## src/rtl/seq_pattern_detector_if.sv

```systemverilog
// rtl/seq_pattern_detector_if.sv - stimulus and indicator signals of the serial pattern detector
interface seq_pattern_detector_if #(
   parameter int PAT_W = 5,
   parameter int CNT_W = 8
);
   logic             data;
   logic             trig;
   logic             clear;
   logic             pat_load;
   logic [PAT_W-1:0] pat_in;
   logic [PAT_W-1:0] pat_mask;
   logic             overlap;
   logic [PAT_W-1:0] led;
   logic             on_led;
   logic [CNT_W-1:0] match_cnt;

   modport master (
      output data, trig, clear, pat_load, pat_in, pat_mask, overlap,
      input  led, on_led, match_cnt
   );

   modport slave (
      input  data, trig, clear, pat_load, pat_in, pat_mask, overlap,
      output led, on_led, match_cnt
   );
endinterface

```

## src/rtl/seq_pattern_detector.sv

```systemverilog
// rtl/seq_pattern_detector.sv - serial pattern detector with maskable loadable pattern, stretched match LED and saturating counter
module seq_pattern_detector #(
   parameter int               PAT_W    = 5,
   parameter logic [PAT_W-1:0] PAT_RST  = 5'b10110,
   parameter int               HOLD_CYC = 4,
   parameter int               CNT_W    = 8
) (
   input  logic                 clk,
   input  logic                 reset,
   seq_pattern_detector_if.slave bus
);
   localparam int FILL_W = $clog2(PAT_W + 1);
   localparam int HOLD_W = $clog2(HOLD_CYC + 1);

   localparam logic [0:0] ST_FILL  = 1'b0;
   localparam logic [0:0] ST_ARMED = 1'b1;

   logic              trig_q;
   logic [PAT_W-1:0]  hist_q,  hist_d;
   logic [PAT_W-1:0]  pat_q,   pat_d;
   logic [PAT_W-1:0]  mask_q,  mask_d;
   logic [0:0]        state_q, state_d;
   logic [FILL_W-1:0] fill_q,  fill_d;
   logic [HOLD_W-1:0] hold_q,  hold_d;
   logic [CNT_W-1:0]  cnt_q,   cnt_d;

   logic             accept;
   logic [PAT_W-1:0] hist_shift;
   logic             last_fill;
   logic             compare;
   logic             hit;

   assign accept     = bus.trig & ~trig_q;
   assign hist_shift = {hist_q[PAT_W-2:0], bus.data};
   assign last_fill  = (fill_q == FILL_W'(PAT_W - 1));
   // The accept that completes the first full history is already compared.
   assign compare    = accept & ((state_q == ST_ARMED) | last_fill);
   assign hit        = compare & (((hist_shift ^ pat_q) & mask_q) == '0);

   always_comb begin
      hist_d  = hist_q;
      pat_d   = pat_q;
      mask_d  = mask_q;
      state_d = state_q;
      fill_d  = fill_q;
      hold_d  = hold_q;
      cnt_d   = cnt_q;

      if (bus.clear) begin
         hist_d  = '0;
         state_d = ST_FILL;
         fill_d  = '0;
         hold_d  = '0;
         cnt_d   = '0;
      end else begin
         if (accept) begin
            hist_d = hist_shift;
            if (state_q == ST_FILL) begin
               fill_d = fill_q + FILL_W'(1);
               if (last_fill) begin
                  state_d = ST_ARMED;
               end
            end
         end
         if (hit) begin
            hold_d = HOLD_W'(HOLD_CYC);
            if (cnt_q != '1) begin
               cnt_d = cnt_q + CNT_W'(1);
            end
            // Non-overlapping mode restarts the fill; led keeps the matching history.
            if (!bus.overlap) begin
               state_d = ST_FILL;
               fill_d  = '0;
            end
         end else if (hold_q != '0) begin
            hold_d = hold_q - HOLD_W'(1);
         end
      end

      if (bus.pat_load) begin
         pat_d  = bus.pat_in;
         mask_d = bus.pat_mask;
      end
   end

   always_ff @(posedge clk) begin
      if (reset) begin
         trig_q  <= 1'b1;
         hist_q  <= '0;
         pat_q   <= PAT_RST;
         mask_q  <= '1;
         state_q <= ST_FILL;
         fill_q  <= '0;
         hold_q  <= '0;
         cnt_q   <= '0;
      end else begin
         trig_q  <= bus.trig;
         hist_q  <= hist_d;
         pat_q   <= pat_d;
         mask_q  <= mask_d;
         state_q <= state_d;
         fill_q  <= fill_d;
         hold_q  <= hold_d;
         cnt_q   <= cnt_d;
      end
   end

   assign bus.led       = hist_q;
   assign bus.on_led    = (hold_q != '0);
   assign bus.match_cnt = cnt_q;
endmodule
```

## src/flat_wrapper.sv

```systemverilog
// flat-port wrapper written by rule: the top's interface ports become plain ports
module seq_pattern_detector_flat 
#(
   parameter int               PAT_W    = 5,
   parameter logic [PAT_W-1:0] PAT_RST  = 5'b10110,
   parameter int               HOLD_CYC = 4,
   parameter int               CNT_W    = 8
)
  (clk, reset, bus_data, bus_trig, bus_clear, bus_pat_load, bus_pat_in, bus_pat_mask, bus_overlap, bus_led, bus_on_led, bus_match_cnt);
  seq_pattern_detector_if #(.PAT_W(PAT_W), .CNT_W(CNT_W)) bus_i ();
  input  logic clk;
  input  logic reset;
  input wire logic [$bits(bus_i.data)-1:0] bus_data;
  input wire logic [$bits(bus_i.trig)-1:0] bus_trig;
  input wire logic [$bits(bus_i.clear)-1:0] bus_clear;
  input wire logic [$bits(bus_i.pat_load)-1:0] bus_pat_load;
  input wire logic [$bits(bus_i.pat_in)-1:0] bus_pat_in;
  input wire logic [$bits(bus_i.pat_mask)-1:0] bus_pat_mask;
  input wire logic [$bits(bus_i.overlap)-1:0] bus_overlap;
  output wire logic [$bits(bus_i.led)-1:0] bus_led;
  output wire logic [$bits(bus_i.on_led)-1:0] bus_on_led;
  output wire logic [$bits(bus_i.match_cnt)-1:0] bus_match_cnt;
  assign bus_i.data = bus_data;
  assign bus_i.trig = bus_trig;
  assign bus_i.clear = bus_clear;
  assign bus_i.pat_load = bus_pat_load;
  assign bus_i.pat_in = bus_pat_in;
  assign bus_i.pat_mask = bus_pat_mask;
  assign bus_i.overlap = bus_overlap;
  assign bus_led = bus_i.led;
  assign bus_on_led = bus_i.on_led;
  assign bus_match_cnt = bus_i.match_cnt;
  seq_pattern_detector #(.PAT_W(PAT_W), .PAT_RST(PAT_RST), .HOLD_CYC(HOLD_CYC), .CNT_W(CNT_W)) u_core (.clk(clk), .reset(reset), .bus(bus_i));
endmodule
```

## config.mk

```make
export PLATFORM = ihp-sg13g2
export DESIGN_NAME = seq_pattern_detector_flat
export DESIGN_NICKNAME = d
export VERILOG_FILES = /design/src/rtl/seq_pattern_detector_if.sv /design/src/rtl/seq_pattern_detector.sv /design/src/flat_wrapper.sv
export SDC_FILE = /design/constraint.sdc
export NUM_CORES = 1
export LEC_CHECK = 0
export BUFFER_PORTS_ARGS = -buffer_cell sg13g2_buf_4
export CAP_MARGIN = 15
export CORE_MARGIN = 20
export CORE_UTILIZATION = 42
export CTS_BUF_LIST = sg13g2_buf_8
export DETAILED_ROUTE_END_ITERATION = 12
export PLACE_DENSITY = 0.7
export SYNTH_ARGS = -nofsm -noshare
export SYNTH_HDL_FRONTEND = slang
export SYNTH_SLANG_ARGS = --single-unit
```

## constraint.sdc

```tcl
create_clock -name clk -period 2.5 [get_ports clk]
set_clock_uncertainty 0.1 [all_clocks]
set_input_delay 0.25 -clock clk [delete_from_list [all_inputs] [get_ports clk]]
set_output_delay 0.25 -clock clk [all_outputs]
set_load 0.1 [all_outputs]
```

# ---- Yosys cells after proc, flatten, opt, wreduce, memory -nomap -nowiden
# Cells that the tools add are included.
dict set report word_totals {
  regBits 31
  inputBits 17
  wordCells 38
}
dict set report classes {
  n_addsub 3
  n_eq_ne 2
  n_mux 11
  bitwise_logic 7
  n_reduce_logical 6
}
# op count
set ops {}
lappend ops {{$mux W3} 6}
lappend ops {{$add A8 B1 Y8 const B} 1}
lappend ops {{$ne A8 B8 Y1 const B} 1}
lappend ops {{$and A5 B5 Y5} 1}
lappend ops {{$logic_not A5 Y1} 1}
lappend ops {{$mux W1} 5}
lappend ops {{$xor A5 B5 Y5} 1}
lappend ops {{$add A3 B1 Y3 const B} 1}
lappend ops {{$and A1 B1 Y1} 3}
lappend ops {{$eq A3 B3 Y1 const B} 1}
lappend ops {{$reduce_bool A3 Y1} 1}
lappend ops {{$reduce_or A3 Y1} 1}
lappend ops {{$sub A3 B1 Y3 const B} 1}
lappend ops {{$reduce_and A2 Y1} 1}
lappend ops {{$reduce_bool A2 Y1} 1}
lappend ops {{$reduce_or A2 Y1} 1}
lappend ops {{$not A1 Y1} 1}
lappend ops {{$or A1 B1 Y1} 1}

# ---- Logic depth before layout (Yosys ltp)
# Gate-level depths: netlist of run 1.
dict set report depth {
  word_depth 6
  mapped_depth 7
  ltp_nobuf 5
}

# ---- Least setup slack after synthesis of run 1
# Ideal clock, no wire load.
dict set report synth_timing {
  path_kind {flip-flop to flip-flop}
  start {register u_core.cnt_q[0] (netlist: u_core.bus.match_cnt[0])}
  end {register u_core.cnt_q[3] (netlist: u_core.bus.match_cnt[3])}
  setup_ps 127
  t_arrival_ps 1299
  slack_ps 974
  stages_incl_launch_ff 6
  n_path_buf 0
  synth_period_minus_slack_ps 1526
  cell_sequence {dfrbpq_1 > and4_2 > nand4_1 > nand4_1 > or3_1 > a21oi_2}
}
dict set report synth_between {
  elab_chain_cells 2
}
# element line
set synth_lines {}
lappend synth_lines {{from (decl)} seq_pattern_detector.sv:25} ;# logic [CNT_W-1:0] cnt_q, cnt_d;
lappend synth_lines {{from (signal assigned)} seq_pattern_detector.sv:104} ;# cnt_q <= cnt_d;
lappend synth_lines {{parallel branches: the longest is 2 deep, another holds $add A8 B1 Y8} -}
# Parallel ways; which one is timed is not known.
# A chain may end at the register's enable or synchronous reset.

# ---- Worst setup path in the final report of run 1
dict set report layout_timing {
  start {register u_core.hist_q[2] (netlist: u_core.bus.led[2])}
  end {register u_core.cnt_q[2] (netlist: u_core.bus.match_cnt[2])}
}
dict set report layout_between {
  elab_chain_cells 5
}
# element line
set layout_lines {}
lappend layout_lines {{from (decl)} seq_pattern_detector.sv:19} ;# logic [PAT_W-1:0] hist_q, hist_d;
lappend layout_lines {{from (signal assigned)} seq_pattern_detector.sv:98} ;# hist_q <= hist_d;
lappend layout_lines {{$xor A5 B5 Y5} seq_pattern_detector.sv:38} ;# assign hit = compare & (((hist_shift ^ pat_q) & mask_q) == '0);
lappend layout_lines {{$and A5 B5 Y5} seq_pattern_detector.sv:38}
lappend layout_lines {{$logic_not A5 Y1} seq_pattern_detector.sv:38}
lappend layout_lines {{$and A1 B1 Y1} seq_pattern_detector.sv:38}
lappend layout_lines {{$reduce_and A2 Y1 (no line)} -}
# No other way between the ends.

==> run summary, run 1 <==
The highest cell delay on the worst timing path is roughly 0.33 ns. The fill cell instance count of the final layout is roughly 320. The starting utilization of the core area came out at 0.446.

Yosys attributes the largest share of cell area to sg13g2_dfrbpq_1, sg13g2_mux2_1, sg13g2_a21oi_1. The shortest clock period the worst path allows after layout is 1.61 ns. The pre-antenna-repair detailed-routing pass consisted of 4 iterations. The mean cell area of the mapped netlist came out at 18.5 um^2. The buffer depth of the longest clock path came out at 2. The placer congestion estimate is ~0.50. The count of yosys warnings during synthesis came out at 1. The root buffer cell chosen for the clock tree is sg13g2_buf_8. The fraction of final layout cells sized beyond drive strength 1 came out at 0.205. For this design, the sink count on the clock tree is 31.

The floorplan core area came out at about 6000 um^2. The wire length of the first global-routing pass came out at 7340 um. Setup repair after global routing left no endpoint under its margin. The most common flop cell mapped by yosys is sg13g2_dfrbpq_1. Of the total synthesized cell area, the portion taken by AND, OR, NAND and NOR gates is 0.199. The aggregate negative setup slack came out at 0 ns. The via total after detailed routing came out at between 1000 and 1500.

The instance count along the most critical hold path came out at 2. Setup violations remaining at the end of the flow were counted as 0. The number of hold violations in the final report came out at 0. The die is 120 um tall. The number of I/O port buffers came out at 30.

Of the total power, registers draw 0.600. The sequential element share of the synthesized area is 0.566. The detailed-route wire length is about 4700 um. The clock transition time at the flip-flop clock pins of the worst setup and hold paths is approximately 0.02 ns. The depth of the worst register-to-register path is 7.

The post-cts sizing count came out at 0. The cell internal power dissipation came out at 0.000962 W. Clock tree synthesis inserted a total of 9 buffers.

The number of max-fanout violations in the final report is 0. The largest net degree at the start of global routing is 9. The final antenna-violating net count came out at 0. After synthesis, the netlist uses 27 different library cells. The clock network latency to the later pin of the worst-skew pair came out at 0.17 ns.

The worst supply voltage drop on vdd came out at approximately 0.0032 V. In this run, post-CTS hold repair placed 0 buffers. The final critical-path share of the clock period came out at 0.643. The area growth from synthesis to layout is 32.1%. The worst endpoint data arrival time came out at 1.55 ns. The number of cells on the critical path came out at 7. The total number of nets in the final design came out at ~230.

The worst slack after detailed placement is ~0.86 ns. The post-synthesis compound-gate area fraction came to 0.107. The per-cell via count in the routed design came out at ~5.2. The cell area power density came out at between 300 and 400 nW/um^2. Synthesis handed over a netlist of 145 instances. The commonest cells after synthesis are sg13g2_dfrbpq_1, sg13g2_nand2_1, sg13g2_a21oi_1. The multiplexer fraction of the synthesized cell area is 0.0541. The analysis attributes to net switching a power of roughly 0.00016 W. Row generation in the floorplan step produced 20 rows. The final count of pins violating max slew came to 0. The number of I/O pins came out at 31. The worst hold margin is about 0.14 ns. The xor and xnor area share after synthesis came out at 0.0487. The TritonCTS clock tree is built. For this block, the initial DRC count from the detailed router was 50. The number of post-CTS setup repair buffers came out at 0. The placed wire-length estimate after detailed placement is 3840 um. In this run the worst path has a maximum fanout of 8. The slowest stage of the critical path belongs to the cell sg13g2_nand4_1. Once routing completed, OpenROAD measured the worst setup slack at about 0.9 ns. The part of the power in combinational logic is 0.043. In the routed design, unresolved DRC markers number 0. The width of the die came out at between 100 and 150 um. The run finished with clean final reports.

The combined buffer and inverter count along the critical path came out at 2. The data required time of the worst path came out at between 2 and 2.5 ns. The well tap count came out at 0. The clock group share of total power came out at 0.357.

Dividing the detail-routed wire length by the instance count gives approximately 22 um. The critical path class is flip-flop to flip-flop. The number of antenna violations at the first check in global routing is 0. The total congestion overflow after global routing is 0. In this run, synthesis produced a sequential element count of 31. STA classifies the critical path startpoint as a flip-flop. The transition time at the pin with the least slew margin is between 0.3 and 0.4 ns.

The standby leakage power is between 150 and 200 nW. The most area-hungry cell type in the Yosys netlist is sg13g2_dfrbpq_1. Max-cap violations in this run came to 0. The global-route usage over all layers is 0.0487. The area share of the largest cell type after synthesis came out at 0.566.

On the critical path the largest part of the delay comes from simple AND/OR/NAND/NOR gates. The fmax is between 600 and 700 MHz. The path class of the tightest hold or removal check is input pin to flip-flop. The worst max-slew margin expressed relative to the limit came out at 0.866.

Of the total power, the share spent switching nets is 0.144. By instance count, the cell type seen most on the critical path is sg13g2_buf_1. The synthesized area is 2690 um^2. The antenna cell count came out at 0. The worst setup path is captured at a flip-flop. The die footprint is roughly 14000 um^2.

In the post-synthesis netlist, the cell with the most instances is sg13g2_dfrbpq_1. Traced cell by cell, the critical path runs through xor2_1 > a22oi_1 > nand4_1 > buf_1 > buf_1 > or3_2 > a21oi_2. The core utilization of the finished layout is 0.589. The depth of the CTS H-tree is 3. The number of global-route vias before repair is ~1200. The combinational family with the most area after synthesis is simple AND/OR/NAND/NOR gates.
## cells in the final DEF, fill, tap and decap left out, drive strengths merged, types with 3 or more instances in the layout
cell type | Yosys | final
inv | 3 | 4
a21oi | 15 | 15
dfrbpq | 31 | 31
nor2 | 10 | 10
o21ai | 10 | 10
buf | 5 | 44
nand4 | 3 | 3
or2 | 12 | 12
or3 | 7 | 7
nand2 | 15 | 15
tiehi | 1 | 31
nand3 | 5 | 5
nand2b | 3 | 3
xor2 | 8 | 8
mux2 | 8 | 8
## routing by layer
layer	track usage	wire, um
Metal3	0.0691	1880
Metal5	0	0
Metal4	0.000672	58
Metal2	0.133	2790
## through the flow
step / cell area (um^2) / power, W / std cells
2_1_floorplan: 2900 / 0.000706 / 175
3_3_place_gp: 3330 / 0.000726 / 205
3_5_place_dp: 3330 / 0.000728 / 205
4_1_cts: 3550 / 0.00113 / 215
5_1_grt: 3550 / 0.00116 / 215
6_report: 3550 / 0.00112 / 215
## power by group through the flow
| stage | Combinational [W] | Clock [W] | Sequential [W] |
|---|---|---|---|
| final | 0.0000484 | 0.000401 | 0.000675 |
| after global routing | 0.0000534 | 0.000429 | 0.000675 |
| after CTS | 0.0000479 | 0.000410 | 0.000675 |
| after detailed placement | 0.0000478 | 0 | 0.000680 |
| after global placement | 0.0000465 | 0 | 0.000680 |
| after floorplan | 0.0000273 | 0 | 0.000679 |
## cell families after synthesis
logic type,Yosys count
DFF,31
muxes,8
and+or+nand+nor,59
xor gates and xnor gates,9
other,1
buffers and inverters,8
AOI/OAI and AO/OA,29
## area by class of cell
cell class	instances	area [um^2]	area share
Sequential cell	31	1520	0.428
Inverter	3	16.3	0.00460
Clock buffer	9	212	0.0598
Multi-Input combinational cell	105	1100	0.309
Clock inverter	1	5.44	0.00153
Timing Repair Buffer	35	472	0.133
Tie cell	31	225	0.0634
## registers in the layout, summed over array words and instances (netlist names)
name / flops
u_core.bus.match_cnt: 8
u_core.hold_q: 3
u_core.state_q: 1
u_core.mask_q: 5
u_core.bus.led: 5
u_core.pat_q: 5
u_core.trig_q: 1
u_core.fill_q: 3
## final timing paths
kind | end | startpoint | slack (ns)
worst min-delay path | u_core.pat_q[3] | reset | 0.14
worst min register to register | u_core.hold_q[0] | u_core.hold_q[0] | 0.19
worst max-delay path | u_core.bus.match_cnt[2] | u_core.bus.led[2] | 0.89
worst max register to register | u_core.bus.match_cnt[2] | u_core.bus.led[2] | 0.89
Power figures use the tool's default switching activity.
==> inputs of run 2 (changes only) <==
- PLACE_DENSITY: 0.7 -> 0.73
- clock period: 2.5 -> 1.35 ns (I/O delays scaled with it)
==> run summary, run 2 (synthesis gave the netlist of run 1 again) <==
The number of flip-flops under the largest register name came out at 8. The depth of the worst register-to-register path came out at 7. The startpoint identified for the worst register-to-register timing path is u_core.bus.led[2]. The iteration-0 DRC count of the detailed router came out at 50. The TritonCTS clock tree is built.

The die height is ~120 um. The number of hold violations in the final report is 0. The library cell used most frequently in the layout, excluding fill and tap cells, is sg13g2_buf_4. The via total after detailed routing came out at around 1200. The clock network latency to the later pin of the worst-skew pair came out at roughly 0.16 ns. For flop-to-flop paths, the worst setup slack is about 0.14 ns. Setup repair after global routing left no endpoint under its margin.

The largest net degree at the start of global routing is 9. The final antenna-violating net count is 0. STA puts the critical path data required time at about 1.3 ns. In the global route stage, overall resource usage came out at 0.0503. Once the clock tree was built, the resizer swapped 0 gates to a different size. The termination of the worst setup path is u_core.bus.match_cnt[4].

CTS built an H-tree with a depth of 3. The wire length of the first global-routing pass is 7810 um. The number of global-route vias before repair is between 1000 and 1500. In this run the horizontal extent of the chip is 120 um.

The first-pass iteration count of the detailed router came out at 4. The per-cell via count in the routed design came out at approximately 5.2. For this run, design rule violations remaining after detail routing come to 0. The average wire per standard cell came out at ~21 um. Summing all non-filler instances in the final layout gives an area of approximately 3600 um^2. The instance area after placement came out at roughly 3400 um^2. The number of max-fanout violations in the final report is 0. The number of max-cap violations is 0. The endpoint identified for the worst register-to-register timing path is u_core.bus.match_cnt[4]. The buffer depth of the longest clock path came out at 2. Including well taps, the total number of placed cells is ~200. Clock tree synthesis selected as its root buffer the cell sg13g2_buf_8.

STA classifies the critical path startpoint as a flip-flop. The final critical-path share of the clock period is 0.897. The fmax is about 830 MHz. The total congestion overflow after global routing is 0. The flow inserted 0 tap cells. The area added between synthesis and finish is 35.5%.

The number of antenna violations at the first check in global routing came out at 0. The placed wire-length estimate after detailed placement came out at 3800 um. The run finished with clean final reports.

The antenna cell count came out at 0. Setup violations remaining at the end of the flow were counted as 0. The maximum fanout encountered on the critical timing path is 8.

The worst setup path is of the flip-flop to flip-flop kind. The total CTS buffers is 9. The clock sink total is 31. The detailed-route wire length came out at 4720 um. The fill cell instance count of the final layout came out at roughly 330.

The clock transition time at the flip-flop clock pins of the worst setup and hold paths came out at 0.03 ns. The worst supply voltage drop on vdd is ~0.0028 V. The final count of pins violating max slew is 0.

The overall power consumption is approximately 0.0021 W. The standby leakage power came out at between 150 and 200 nW. The core utilization of the finished layout came out at 0.604. The shortest clock period the worst path allows after layout came out at 1.21 ns. The fraction of final layout cells sized beyond drive strength 1 came out at 0.260. The worst endpoint data arrival time is 1.14 ns.

At the pin with the least slew margin, the transition time is between 0.2 and 0.25 ns. The endpoint class of the critical path is a flip-flop. The path class of the lowest-slack min-delay path is input pin to flip-flop. The beginning of the critical path is u_core.bus.led[2]. The die footprint is approximately 14000 um^2.

The aggregate negative setup slack is 0 ns. The final standard cell count with taps included and fillers excluded is 223. The cell area power density is just under 600 nW/um^2. The total number of nets in the final design is 236.

Leaving out fill and tap cells, the most frequent cells in the layout are sg13g2_buf_4, sg13g2_tiehi, sg13g2_dfrbpq_1. In this run the tool buffered the top-level ports with 30 buffer cells. The placer congestion estimate came out at 0.500.

The row count came out at 20. Measured against its own limit, the worst slew margin works out to 0.902. The number of I/O pins is 31. The starting utilization of the core area is 0.446. The floorplan core area is about 6000 um^2.
## run 2: worst min path at each step
| stage | startpoint | end | slack, ns | cells past startpoint |
|---|---|---|---|---|
| 2_1_floorplan | bus_pat_in[0] | u_core.pat_q[0] | 0.14 | 2 |
| 3_3_place_gp | u_core.hold_q[0] | u_core.hold_q[0] | 0.18 | 1 |
| 3_5_place_dp | u_core.hold_q[0] | u_core.hold_q[0] | 0.19 | 1 |
| 4_1_cts | reset | u_core.pat_q[3] | 0.02 | 2 |
| 5_1_grt | reset | u_core.pat_q[3] | 0.01 | 2 |
| 6_report | reset | u_core.pat_q[3] | 0.02 | 2 |
## run 2: critical path, stage by stage, from the launching register on
cell and delay, ns:
sg13g2_dfrbpq_2 0.20, sg13g2_xor2_1 0.10, sg13g2_a22oi_1 0.12, sg13g2_nand4_1 0.11
sg13g2_buf_4 0.11, sg13g2_buf_2 0.11, sg13g2_or3_1 0.15, sg13g2_a21oi_1 0.07
## run 2: per-layer routing
layer / GRT usage / wire length (um) / vias to the layer above
Metal4: 0 / 34 / 0
Metal5: 0 / 0 / -
Metal1: - / - / 643
Metal2: 0.137 / 2820 / 504
Metal3: 0.0726 / 1870 / 13
## run 2: layout make-up
cell class                 count  area [um^2]  share of cell area
clock inverter                 6         32.7             0.00898
sequential                    31         1540               0.422
tie                           31          225              0.0618
multi-input combinational    105         1100               0.302
timing repair buffer          38          517               0.142
clock buffer                   9          212              0.0584
inverter                       3         16.3             0.00449
## run 2: timing repair
item	4_1_cts	5_1_grt
hold buffers	0	0
endpoints found under the setup margin	0	11
setup buffers	0	2
## run 2: per-stage QoR
stage	setup slack, ns	hold slack (ns)
2_1_floorplan	0.0279	0.141
3_3_place_gp	0.0672	0.176
3_5_place_dp	0.0369	0.187
4_1_cts	0.0282	0.0166
5_1_grt	0.0473	0.0142
6_report	0.139	0.0186
## run 2: power breakdown
part	switching [W]	internal [W]
Sequential	0.00000835	0.00124
Combinational	0.0000398	0.0000498
Clock	0.000267	0.000501
Total	0.000316	0.00179
==> inputs of run 3 (changes only) <==
- GPL_TIMING_DRIVEN: not set -> 0
- MAX_ROUTING_LAYER: not set -> Metal4
- clock period: 1.35 -> 1 ns (I/O delays scaled with it)
==> run summary, run 3 (synthesis gave the netlist of run 1 again) <==
The fmax is between 700 and 800 MHz. The top cell types in the final layout, fill and taps aside, are sg13g2_buf_4, sg13g2_tiehi, sg13g2_dfrbpq_1. Setup repair after global routing could not meet its margin everywhere. The post-layout worst setup margin came out at -0.289 ns.

For this run, the total global-route usage over all layers was measured as 0.0793. In this run the power density over the cells is around 750 nW/um^2. The data required time of the worst path is around 0.94 ns. The combined buffer and inverter count along the critical path is 4. The number of cells on the worst reg-to-reg path is 9.

The worst setup path is launched from a flip-flop. The fraction of final layout cells sized beyond drive strength 1 is 0.281. The clock group share of total power came out at 0.364. The well tap count came out at 0. The number of flip-flops under the largest register name came out at 8. The critical path goes through xor2_1 > a22oi_1 > nand4_1 > buf_2 > buf_8 > buf_16 > buf_16 > o21ai_1 > a21oi_2. The internal power of the cells totals approximately 0.0024 W. The transition time at the pin with the least slew margin came out at between 0.2 and 0.25 ns. The total of hold buffers inserted after clock tree synthesis came out at 0. At the worst endpoint, the arrival time is about 1.2 ns. Of the total power, the share spent switching nets is 0.153. The clock network latency to the later pin of the worst-skew pair is approximately 0.17 ns. The total congestion overflow after global routing came out at 0. The final antenna-violating net count is 0. The per-cell via count in the routed design is between 5 and 6. Of the available clock period, the critical path in the final layout requires 1.29. The setup-violating endpoint count in the final report came out at 15. The cell with the biggest individual delay on the critical path is sg13g2_dfrbpq_2. The worst supply voltage drop on vdd came out at between 0.008 and 0.009 V. The cell that appears most often on the critical path is sg13g2_buf_16. The largest net degree at the start of global routing is 9.

The clock transition time at the flip-flop clock pins of the worst setup and hold paths came out at ~0.030 ns. The width of the die came out at approximately 120 um. The worst setup path is captured at a flip-flop. The capture endpoint of the worst hold path is u_core.pat_q[0]. The detailed-route wire length came out at approximately 5400 um. The instance count along the most critical hold path is 3. The startpoint identified for the worst hold timing path is bus_pat_in[0]. The flow ran to the end, but the final reports show violations. The clock drives 31 sinks. The highest cell delay on the worst timing path came out at around 0.18 ns. The die footprint came out at 14400 um^2. The first TritonRoute pass finished after 4 iterations.

The shortest clock period the worst path allows after layout is approximately 1.3 ns. The wire length of the first global-routing pass came out at ~8700 um. The routed layout has roughly 1300 vias. The share of total power dissipated in combinational logic is 0.045. The maximum fanout encountered on the critical timing path came out at 8. The flop-to-flop setup slack came out at -0.29 ns.

The number of antenna violations at the first check in global routing was 0. For this run, design rule violations remaining after detail routing come to 0. The worst max-slew margin expressed relative to the limit came out at 0.903. The origin of the critical flop-to-flop path is u_core.pat_q[4].

The destination of the worst register-to-register timing path is u_core.bus.match_cnt[3]. In this run the core area contains 20 standard-cell rows. The sequential fraction of design power is 0.591. The min-delay analysis places its worst path in the category input pin to flip-flop.

The standby leakage power is approximately 170 nW. The worst hold margin is 0.0116 ns. The clock root buffer is sg13g2_buf_8. The clock passes through at most 2 buffers. The depth of the CTS H-tree came out at 3. The die height came out at approximately 120 um. The number of hold violations in the final report came out at 0.

The number of max-fanout violations in the final report came to 0. The floorplan core area came out at 6020 um^2. The average wire per standard cell came out at approximately 23 um. The aggregate negative setup slack is -3.43 ns. The placer congestion estimate came out at around 0.62.

The net load switching power came out at approximately 0.00044 W. The area added between synthesis and finish is 42.3%. Among cell families on the critical path, the largest total delay comes from buffers and inverters. The total CTS buffers is 9. By startpoint and endpoint, the worst setup path is classified as flip-flop to flip-flop. For this configuration, the core starts out at a cell density of 0.446. The final count of pins violating max slew is 0. The placed wire-length estimate after detailed placement came out at about 4200 um. The number of I/O port buffers came out at 30. The number of global-route vias before repair is approximately 1300. In the final design database the tool counted 249 nets. The antenna cell count came out at 0. Max-cap violations in this run came to 0. The fill cell instance count of the final layout came out at ~300. The iteration-0 DRC count of the detailed router is 62.

The final reports fail on negative setup slack. TritonCTS built the clock tree. The number of I/O pins is 31.
[run 3: what timing repair did]
item                                    in CTS  in global routing
setup buffers                               10                  1
gates cloned                                 0                  0
pin swaps                                   14                  3
gates resized for setup                     14                  0
endpoints found under the setup margin      15                 15
[run 3: per-layer routing]
| layer | wire, um | up-vias | global-route usage |
|---|---|---|---|
| Metal5 | 0 | - | - |
| Metal4 | 175 | 0 | 0.00134 |
| Metal3 | 2040 | 51 | 0.0764 |
| Metal2 | 3220 | 544 | 0.161 |
| Metal1 | - | 666 | - |
[run 3: area by class of cell]
| type | instances | area (um^2) | area share |
|---|---|---|---|
| Multi-Input combinational cell | 105 | 1100 | 0.289 |
| Inverter | 3 | 16.3 | 0.00427 |
| Clock inverter | 5 | 27.2 | 0.00712 |
| Buffer | 5 | 76.2 | 0.0199 |
| Clock buffer | 9 | 212 | 0.0556 |
| Sequential cell | 31 | 1550 | 0.405 |
| Tie cell | 31 | 225 | 0.0589 |
| Timing Repair Buffer | 46 | 615 | 0.161 |
[run 3: how the worst max path moves through the flow]
stage                             from  slack, ns                      end  cells past startpoint
3_3_place_gp             u_core.trig_q      -0.22  u_core.bus.match_cnt[2]                      7
2_1_floorplan  u_core.bus.match_cnt[1]      -0.32  u_core.bus.match_cnt[3]                      5
6_report               u_core.pat_q[4]      -0.29  u_core.bus.match_cnt[3]                      9
5_1_grt                u_core.pat_q[4]      -0.36  u_core.bus.match_cnt[3]                      9
4_1_cts                u_core.pat_q[4]      -0.28  u_core.bus.match_cnt[5]                      9
3_5_place_dp             u_core.trig_q      -0.51  u_core.bus.match_cnt[5]                      9
[run 3: tightest hold or removal path, stage by stage]
cell and delay, ns:
sg13g2_buf_4 0.06, sg13g2_nand2_1 0.03, sg13g2_a21oi_1 0.05
[run 3: metrics by stage]
step	setup slack (ns)	utilization	cell area, um^2	cells	power, W
CTS	-0.277	0.633	3810	234	0.00287
detailed placement	-0.514	0.565	3400	210	0.00183
global route	-0.359	0.634	3820	235	0.00295
floorplan	-0.322	-	2930	175	0.00177
global placement	-0.220	0.559	3370	205	0.00182
finish	-0.289	0.634	3820	235	0.00286
[run 3: power groups by stage]
stage | combinational [W] | sequential (W) | clock, W
after CTS | 0.000127 | 0.00169 | 0.00105
after global placement | 0.000116 | 0.00170 | 0
after detailed placement | 0.000124 | 0.00170 | 0
after floorplan | 0.0000682 | 0.00170 | 0
after global routing | 0.000143 | 0.00169 | 0.00111
final | 0.000129 | 0.00169 | 0.00104
